==> config.mk <==
export PLATFORM = asap7
export DESIGN_NAME = regfile_port_ctrl
export DESIGN_NICKNAME = d
export VERILOG_FILES = /design/src/rtl/regfile_port_ctrl.sv
export SDC_FILE = /design/constraint.sdc
export NUM_CORES = 1
export LEC_CHECK = 0
export BUFFER_PORTS_ARGS = -buffer_cell BUFx2_ASAP7_75t_R
export CORE_MARGIN = 1
export CORE_UTILIZATION = 45
export CORNER = TC
export DETAILED_ROUTE_END_ITERATION = 10
export GPL_ROUTABILITY_DRIVEN = 0
export GPL_TIMING_DRIVEN = 0
export PLACE_DENSITY = 0.83
export SLEW_MARGIN = 0
export SYNTH_ARGS = -nofsm -noshare
export SYNTH_HDL_FRONTEND = slang
export SYNTH_SLANG_ARGS = --single-unit
==> constraint.sdc <==
# times in ps, capacitances in fF
create_clock -name clk -period 260 [get_ports clk]
set_input_delay 39 -clock clk [delete_from_list [all_inputs] [get_ports clk]]
set_output_delay 39 -clock clk [all_outputs]
set_load 3 [all_outputs]
==> src/rtl/regfile_port_ctrl.sv <==
// regfile_port_ctrl
//
// Owns the register file's single write port and the debug read path of
// the RV32I 5-stage pipeline. After reset it zeroes x1..x31 (when the
// RF_CLEAR_EN macro is defined), then shares the write port between the
// WB stage (fixed priority) and a debug/loader requester. A starvation
// counter raises pipe_hold so a blocked debug write always gets through.
//
// Build option:
//   RF_CLEAR_EN defined   : x1..x31 are written with zero on 31 edges
//                           after reset before normal operation starts.
//   RF_CLEAR_EN undefined : no clear writes; RUN is entered on the first
//                           edge after reset and the regfile keeps its
//                           own initial contents.
//
// Ports:
//   clk, rst_n        core clock, asynchronous active-low reset
//   wb_wer/rd/data    WB stage write request
//   dbg_req/we/addr/wdata  debug request (held until dbg_gnt)
//   dbg_gnt           combinational one-cycle accept pulse
//   dbg_rvalid/rdata  registered read response, cycle after the grant
//   rf_we/waddr/wdata regfile write port (combinational mux)
//   rf_dbg_raddr      regfile debug read address (= dbg_addr)
//   rf_dbg_rdata      regfile debug read data (combinational)
//   init_done         clear sequence finished
//   pipe_hold         freeze request to the pipeline
module regfile_port_ctrl #(
  parameter int XLEN       = 32,
  parameter int AW         = 5,
  parameter int STARVE_MAX = 4
) (
  input  logic            clk,
  input  logic            rst_n,
  input  logic            wb_wer,
  input  logic [AW-1:0]   wb_rd,
  input  logic [XLEN-1:0] wb_data,
  input  logic            dbg_req,
  input  logic            dbg_we,
  input  logic [AW-1:0]   dbg_addr,
  input  logic [XLEN-1:0] dbg_wdata,
  output logic            dbg_gnt,
  output logic            dbg_rvalid,
  output logic [XLEN-1:0] dbg_rdata,
  output logic            rf_we,
  output logic [AW-1:0]   rf_waddr,
  output logic [XLEN-1:0] rf_wdata,
  output logic [AW-1:0]   rf_dbg_raddr,
  input  logic [XLEN-1:0] rf_dbg_rdata,
  output logic            init_done,
  output logic            pipe_hold
);

  localparam int SW = $clog2(STARVE_MAX + 1);

  typedef enum logic {
    CLEAR = 1'b0,
    RUN   = 1'b1
  } state_t;

  state_t        r_state;
  state_t        w_stateNext;
  logic [SW-1:0] r_starve;
  logic [SW-1:0] w_starveNext;
  logic          w_wbActive;
  logic          w_dbgWrPend;
  logic          w_dbgWrGnt;
  logic          w_dbgRdGnt;
  logic          w_bypass;
  logic          w_starveHold;

`ifdef RF_CLEAR_EN
  logic [AW-1:0] r_cnt;
`endif

  // A WB write to x0 is architecturally a no-op, so it does not occupy the port.
  assign w_wbActive   = wb_wer && (wb_rd != '0);
  assign w_dbgWrPend  = dbg_req && dbg_we;
  assign w_starveHold = (r_starve >= SW'(STARVE_MAX));
  // Read-after-write in the grant cycle: return the value WB is committing.
  assign w_bypass     = w_wbActive && (wb_rd == dbg_addr);

  assign rf_dbg_raddr = dbg_addr;
  assign init_done    = (r_state == RUN);
  assign pipe_hold    = !init_done || w_starveHold;

  // CLEAR leaves once the last register has been zeroed; without the clear
  // option it is a single-cycle pass-through into RUN.
  always_comb begin
    w_stateNext = r_state;
    if (r_state == CLEAR) begin
`ifdef RF_CLEAR_EN
      if (r_cnt == {AW{1'b1}}) begin
        w_stateNext = RUN;
      end
`else
      w_stateNext = RUN;
`endif
    end
  end

  // Write-port mux and grant generation. Everything is forced idle while
  // reset is held so the regfile never sees a write during reset.
  always_comb begin
    rf_we      = 1'b0;
    rf_waddr   = '0;
    rf_wdata   = '0;
    dbg_gnt    = 1'b0;
    w_dbgWrGnt = 1'b0;
    w_dbgRdGnt = 1'b0;
    if (rst_n) begin
      if (r_state == CLEAR) begin
`ifdef RF_CLEAR_EN
        rf_we    = 1'b1;
        rf_waddr = r_cnt;
`endif
      end else begin
        w_dbgRdGnt = dbg_req && !dbg_we;
        w_dbgWrGnt = w_dbgWrPend && !w_wbActive;
        dbg_gnt    = w_dbgRdGnt || w_dbgWrGnt;
        if (w_wbActive) begin
          rf_we    = 1'b1;
          rf_waddr = wb_rd;
          rf_wdata = wb_data;
        end else if (w_dbgWrGnt) begin
          // A debug write to x0 is accepted but never reaches the regfile.
          rf_we    = (dbg_addr != '0);
          rf_waddr = dbg_addr;
          rf_wdata = dbg_wdata;
        end
      end
    end
  end

  // Starvation counter: counts consecutive cycles a debug write waits,
  // saturating at STARVE_MAX where it holds the pipeline until the grant.
  always_comb begin
    w_starveNext = r_starve;
    if (!w_dbgWrPend || w_dbgWrGnt) begin
      w_starveNext = '0;
    end else if (!w_starveHold) begin
      w_starveNext = r_starve + 1'b1;
    end
  end

  always_ff @(posedge clk or negedge rst_n) begin
    if (!rst_n) begin
      r_state    <= CLEAR;
      r_starve   <= '0;
      dbg_rvalid <= 1'b0;
      dbg_rdata  <= '0;
`ifdef RF_CLEAR_EN
      r_cnt      <= AW'(1);
`endif
    end else begin
      r_state    <= w_stateNext;
      r_starve   <= w_starveNext;
      dbg_rvalid <= w_dbgRdGnt;
      if (w_dbgRdGnt) begin
        dbg_rdata <= w_bypass ? wb_data : rf_dbg_rdata;
      end
`ifdef RF_CLEAR_EN
      if ((r_state == CLEAR) && (r_cnt != {AW{1'b1}})) begin
        r_cnt <= r_cnt + 1'b1;
      end
`endif
    end
  end

endmodule

Word-level counts from Yosys, hierarchy flattened
Index checks and enable logic that the tools add are counted.
{"block": "totals", "latch_bits": 0, "register_bits": 37, "ram_bits": 0, "n_memories": 0, "rom_bits": 0}
{"block": "classes", "div": 0, "eq_ne": 2, "n_reduce_logical": 14, "addsub": 1, "order_cmp": 1, "mul": 0, "bitwise_logic": 0, "n_shift": 0, "mux": 21}
{"cell": "32-bit 2-to-1 mux", "count": 5}
{"cell": "5-bit 2-to-1 mux", "count": 4}
{"cell": "1-bit 2-to-1 mux", "count": 10}
{"cell": "5-bit nonzero test", "count": 2}
{"cell": "3-bit 2-to-1 mux", "count": 2}
{"cell": "5-bit == test", "count": 1}
{"cell": "1-bit logical AND", "count": 5}
{"cell": "1-bit logical NOT", "count": 4}
{"cell": "3-bit by 1-bit adder with 3-bit output, second input constant", "count": 1}
{"cell": "3-bit greater-or-equal comparator, second input constant", "count": 1}
{"cell": "1-bit logical OR", "count": 3}
{"cell": "2-bit by 1-bit != test with 1-bit output, second input constant", "count": 1}

Depth between registers and ports, before layout
Gate-level depths: netlist of run 1.
{"block": "logic_depth", "depth_word": 8, "mapped_depth": 7, "mapped_depth_nobuf": 5}

Worst setup path after synthesis of run 1
OpenSTA, ideal clock, no wires.
{"block": "synth_path", "path_kind": "reg2out", "from": "register r_state (netlist: init_done)", "to": "output dbg_gnt", "path_slack_ps": 8.4, "stages_incl_launch_ff": 7, "t_required_ps": 221.0, "path_buffers": 1, "t_arrival_ps": 212.6, "path_cell_list": "DFFASRHQNx1 > INVx2 > AND2x4 > NAND3x1 > BUFx2 > INVx1 > OR2x2"}
{"block": "synth_via", "elab_chain_len": 2}
{"item": "from (decl)", "line": "60", "rtl": "state_t r_state;"}
{"item": "from (signal assigned)", "line": "155", "rtl": "r_state <= w_stateNext;"}
{"item": "1-bit 2-to-1 mux", "line": "111", "rtl": "if (r_state == CLEAR) begin"}
{"item": "1-bit 2-to-1 mux", "line": "110", "rtl": "if (rst_n) begin"}
{"item": "to (decl)", "line": "41", "rtl": "output logic dbg_gnt,"}
No other way between the ends.

Worst setup path in the final report of run 1
{"block": "layout_path", "from": "register r_state (netlist: init_done)", "to": "output rf_wdata[11]"}
{"block": "layout_via", "elab_chain_len": 2}
{"item": "32-bit 2-to-1 mux", "line": "111"}
{"item": "32-bit 2-to-1 mux", "line": "110"}
{"item": "to (decl)", "line": "46", "rtl": "output logic [XLEN-1:0] rf_wdata,"}
No other way between the ends.

==> metrics.txt, run 1 <==
outcome=finished with violations; failing checks=setup timing; wire length on M4=~220 um; main combinational cell family by area after synthesis=simple AND/OR/NAND/NOR gates; total power=approximately 0.55 mW; Port Buf Inserts=about 190; clk root buf=BUFx2; CP Max Fanout=10; CP required=between 200 and 250 ps; routed via count=4,265; YS warnings=1; Initial DRC Count=between 70 and 80; LEAKAGE=60.2 nW; WL per Instance=about 2.1 um; Post-route DRC=0; area leader, netlist=DFFASRHQNx1; Total Die Area=128 um2; Rel. slew slack=between 70 and 80%; share of layout cells above drive strength 1=about three fifths; final worst path period share=118%; Placed Cells incl. Taps=about 600; Die Span X=about 11 um; complex-gate fraction of the synthesized area=between 20% and 30%; adder-cell share of the synthesized area=0%; vias in the first global route=between 4,000 and 5,000; fin area=62.3 um2; crit start category=flop; max cap viols=0; final wirelength=between 1 and 1.5 mm; dpl hpwl=just under 1 mm; final setup vio count=69; H-tree lvl count=2; # diodes=0; Post-DP Area=around 56 um2; sequential fraction of the synthesis area=a little over a third; GRT Total Usage=a little under an eighth; Post-synth ARST share=100%; grt ovf=0; Least-Margin Pin Slew=around 94 ps; CP arrival=between 200 and 300 ps; Critical Setup Path Class=reg2out; Worst-path clk slew=about 33 ps; CTS Buf Count=5; Ports=between 150 and 200; first-pass GRT wire length=around 1.9 mm; clock tree from TritonCTS=built; largest net degree at the start of global routing=20; WL M2=around 410 um; M3 WL post-DR=596 um; Fmax=between 3000 and 4000 MHz; HP Class=in2async; Hold Vio Cnt, Final=0; # clock sinks=37; DR pass1 iterations=4; Synth top cells by count=38 x INVx1, 37 x AO32x1, 37 x DFFASRHQNx1; Placement Rows=34; xor and xnor area share after synthesis=less than 1%; Initial Utilization=a little under half; Post-Layout Cell Count=625; Peak supply drop=~2.4 mV; pwr dens=between 8000 and 9000 nW/um2; Die H=about 11 um; RSZ-0062 raised after global routing=true; Worst Setup End Kind=primary output; Area contributors post-synth=DFFASRHQNx1 36%, AO32x1 11%, OA211x2 9.6%; #FFs+latches synth=37; top-count cell post-synth=INVx1; fin. max-slew vios=0; post-route ant nets=0; top_reg_cell synth=DFFASRHQNx1; Cell variety after synth=27; simple-gate area share of the yosys netlist=between 20% and 30%; Worst-Skew Late Latency=around 52 ps; Syn Area/Cell=between 0.1 and 0.15 um2; Layout area overhead=60.4%; Syn Inst Count=slightly above 300; Max Root-Sink Buffers=2; worst setup margin=-46.4 ps; post-synthesis cell area=around 39 um2; Synth top area share=a little over a third; Final Critical Period=between 300 and 400 ps; Layout Nets=668; Core Region=approximately 85 um2; vias per cell=approximately 7; Worst Clk Skew=between 4 and 5 ps; Setup TNS=-1739 ps
state kept, by name (all words and copies together) (netlist names):
name / cells
dbg_rdata: 32
dbg_rvalid: 1
init_done: 1
r_starve: 3
worst paths after layout:
path	start	endpoint	slack [ps]	depth (start not counted)
setup reg to reg	init_done	dbg_rdata[9]	-13	9
hold reg to reg	r_starve[1]	r_starve[2]	82	2
setup / recovery	init_done	rf_wdata[11]	-46	6
hold / removal	rst_n	init_done	5	3
min in group clk	dbg_we	r_starve[0]	6	2
max in group asynchronous	rst_n	dbg_rdata[31]	202	3
per-stage QoR:
stage / utilization, % / hold slack (ps) / worst slack, ps
final: 73.5 / 5.41 / -46.4
after detailed placement: 66.3 / 66.3 / -98.2
after global routing: 73.5 / 2.79 / -53.2
after floorplan: - / 17.8 / 8.42
after CTS: 69.7 / 4.89 / -46.4
after global placement: 66.3 / 66.0 / -95.0
layout make-up:
type | count | area (um2)
tie | 38 | 1.66
sequential | 37 | 14.0
tap | 68 | 1.98
buffer | 34 | 4.67
inverter | 42 | 1.92
fill | 463 | 22.4
timing repair buffer | 208 | 16.8
multi-input combinational | 191 | 20.7
clock buffer | 7 | 0.612
metal layers:
metal	track usage, %	part of all wire [%]	vias to the layer above
M5	4.26	6.5	0
M1	-	-	1574
M7	0	0	-
M6	0	0	0
M4	6.20	17	112
M2	24.7	31	2144
M3	22.6	46	435
what timing repair did:
item | in CTS | in global routing
hold buffers | 5 | 0
pin swaps | 3 | 4
setup buffers | 5 | 6
endpoints found under the setup margin | 71 | 69
endpoints found under the hold margin | 2 | 0
resized for setup | 64 | 47
gates cloned | 0 | 4
placed cells by master (no fill, tap or decap), drive strengths merged, types with 3 or more instances in the layout:
cell type  synthesis  routed
AND4               3       3
AO32              37      37
BUF               34     249
DFFASRHQN         37      37
INV               42      42
NAND2             34      34
OA211             32      32
OR2               33      33
OR4               33      33
TIEHI              1      38
worst max-delay path, stage by stage, from the launching register on:
cell	delay, ps
DFFASRHQNx1	66
INVx2	14
AND2x4	24
AND3x4	35
BUFx6f	24
AO32x1	28
BUFx3	22
cell families (layout without fill, tap and decap cells):
family,count (synthesis),count (layout)
AND/OR/NAND/NOR,113,113
other,1,38
AO/OA/AOI/OAI,76,76
flip-flops,37,37
XOR/XNOR,2,2
buffers and inverters,76,291
where the power goes:
group,total [mW],internal [mW],switching [mW]
Sequential,0.212,0.188,0.0243
Combinational,0.246,0.129,0.118
Clock,0.0894,0.0363,0.0531
Power figures use the tool's default switching activity.
==> inputs of run 2 (changes only) <==
Settings changed: PLACE_DENSITY 0.83 to 0.89.
==> run 2 against run 1 <==
  * Hold slack gained 0.28 ps
  * Design area is 0.77% higher
  * The run still ends with setup timing unresolved
  * Core utilization increased by 0.57 points
  * Setup slack better by 1.5 ps
  * Critical endpoint is now rf_wdata[20]
  * Non-clock buffer count fell by 3
  * Final cell count down 0.32%
  * Power grew 0.64%
  * First-iteration DRC count up 45%
==> metrics.txt, run 2 (same netlist as run 1, synthesis figures left out) <==
outcome=finished with violations (unchanged); failing checks=setup timing (unchanged); Core Region=84.8 um2 (unchanged); Max Root-Sink Buffers=2 (unchanged); HP Class=in2reg (was in2async); GRT Total Usage=11.8% (was 11.7%); Least-Margin Pin Slew=144 ps (was 94.0 ps); CTS Buf Count=5 (unchanged); Worst-path clk slew=33 ps (about the same); WL per Instance=2.08 um (was 2.09 um); Fmax=3280 MHz (was 3260 MHz); Worst Clk Skew=4.77 ps (was 4.52 ps); clock tree from TritonCTS=built (unchanged); M4 GRT Util=5.75% (was 6.20%); DR pass1 iterations=4 (unchanged); vias in the first global route=4,111 (was 4,097); largest net degree at the start of global routing=32 (was 20); max reg flops=32 (unchanged); # clock sinks=37 (unchanged); commonest non-fill, non-tap cell in the layout=BUFx2 (unchanged); H-tree lvl count=2 (unchanged); dpl hpwl=994 um (was 976 um); worst setup margin=-44.9 ps (was -46.4 ps); Ports=190 (unchanged); Finished Core Util=74.1% (was 73.5%); Initial Utilization=45.8% (unchanged); fillcell total=464 (was 463); WL M2=398 um (was 405 um); final wirelength=1.30 mm (was 1.31 mm); Multi-input gate area=21.1 um2 (was 20.7 um2); total power=0.551 mW (was 0.548 mW); CP arrival=266 ps (was 267 ps); Initial DRC Count=113 (was 78); share of layout cells above drive strength 1=60.7% (was 59.8%); Port Buf Inserts=188 (unchanged); crit start category=flop (unchanged); Post-route DRC=0 (unchanged); Die H=11.3 um (unchanged); Hold Vio Cnt, Final=0 (unchanged); Die Span X=11.3 um (unchanged); LEAKAGE=60.9 nW (was 60.2 nW); Layout area overhead=61.7% (was 60.4%); Worst Setup End Kind=primary output (unchanged); Placement Rows=34 (unchanged); first-pass GRT wire length=1.92 mm (was 1.91 mm); GRT Max-Usage Layer=M2 (unchanged); clk root buf=BUFx2 (unchanged); Critical Setup Path Class=reg2out (unchanged); Global Route M3 Usage=23.3% (was 22.6%); vias per cell=6.77 (was 6.82); RSZ-0062 raised after global routing=true (unchanged); routed via count=4,218 (was 4,265); fin. max-slew vios=0 (unchanged); CP Max Fanout=10 (unchanged); biggest regs=dbg_rdata x32, r_starve x3 (unchanged); Register Area=14.0 um2 (unchanged); pwr dens=8780 nW/um2 (was 8790 nW/um2); Final Critical Period=305 ps (was 306 ps); Peak supply drop=2.91 mV (was 2.40 mV); Layout Nets=666 (was 668); grt ovf=0 (unchanged); M2 Usage GRT=24.3% (was 24.7%); Setup TNS=-1657 ps (was -1739 ps); Rel. slew slack=54.9% (was 70.6%); # diodes=0 (unchanged); Worst-Skew Late Latency=52 ps (about the same); final worst path period share=117% (was 118%); most frequent cells in the layout=168 x BUFx2, 48 x BUFx3, 38 x TIEHIx1 (was 171 x BUFx2, 51 x BUFx3, 38 x TIEHIx1); wire length on M4=200 um (was 218 um); CP required=221 ps (about the same); Biggest register=dbg_rdata (unchanged); M3 WL post-DR=609 um (was 596 um); max cap viols=0 (unchanged); Total Die Area=128 um2 (unchanged); final setup vio count=67 (was 69); post-route ant nets=0 (unchanged)
## run 2: final timing paths
| path | depth (start not counted) | startpoint | slack, ps | endpoint |
|---|---|---|---|---|
| worst min-delay path | 2 | dbg_we | 6 | r_starve[0] |
| worst max register to register | 9 | init_done | -6 | dbg_rdata[31] |
| max in group asynchronous | 2 | rst_n | 198 | dbg_rdata[8] |
| min in group asynchronous | 3 | rst_n | 11 | dbg_rdata[28] |
| worst max-delay path | 6 | init_done | -45 | rf_wdata[20] |
| worst min register to register | 2 | r_starve[1] | 83 | r_starve[2] |
## run 2: per-stage QoR
step | cell area, um2 | worst slack, ps | hold slack [ps] | instances
after floorplan | 40.5 | 8.42 | 17.8 | 342
after global placement | 56.2 | -96.3 | 65.9 | 598
after detailed placement | 56.2 | -101 | 66.7 | 598
after CTS | 59.1 | -44.6 | 4.59 | 614
after global routing | 62.8 | -55.8 | 3.40 | 623
final | 62.8 | -44.9 | 5.69 | 623
## run 2: area by class of cell
cell class	instances	area share, %
buffer	34	7.61
clock buffer	7	0.975
inverter	42	3.06
multi-input combinational	192	33.6
sequential	37	22.3
tap	68	3.16
tie	38	2.65
timing repair buffer	205	26.6
## run 2: repair_timing
item,4_1_cts,5_1_grt
gates cloned,1,4
hold endpoints to repair,6,0
endpoints found under the setup margin,71,69
resized for setup,65,58
setup buffers,5,5
hold buffers,3,0
pin swaps,3,11
## run 2: critical path, cell delays in order (launching register included)
cell,delay [ps]
DFFASRHQNx1,65
INVx2,13
AND2x4,24
AND3x4,35
BUFx6f,23
AO32x1,27
BUFx3,22
## run 2: power by group
| part | switching (mW) | internal, mW |
|---|---|---|
| sequential | 0.0260 | 0.188 |
| clock | 0.0528 | 0.0363 |
| combinational | 0.117 | 0.131 |
| total | 0.196 | 0.355 |
## run 2: metal layers
layer  part of all wire, %  vias to the layer above
M7                       0                        -
M6                       0                        0
M5                     6.7                        0
M4                      15                      103
M3                      47                      407
M2                      31                     2138
M1                       -                     1570
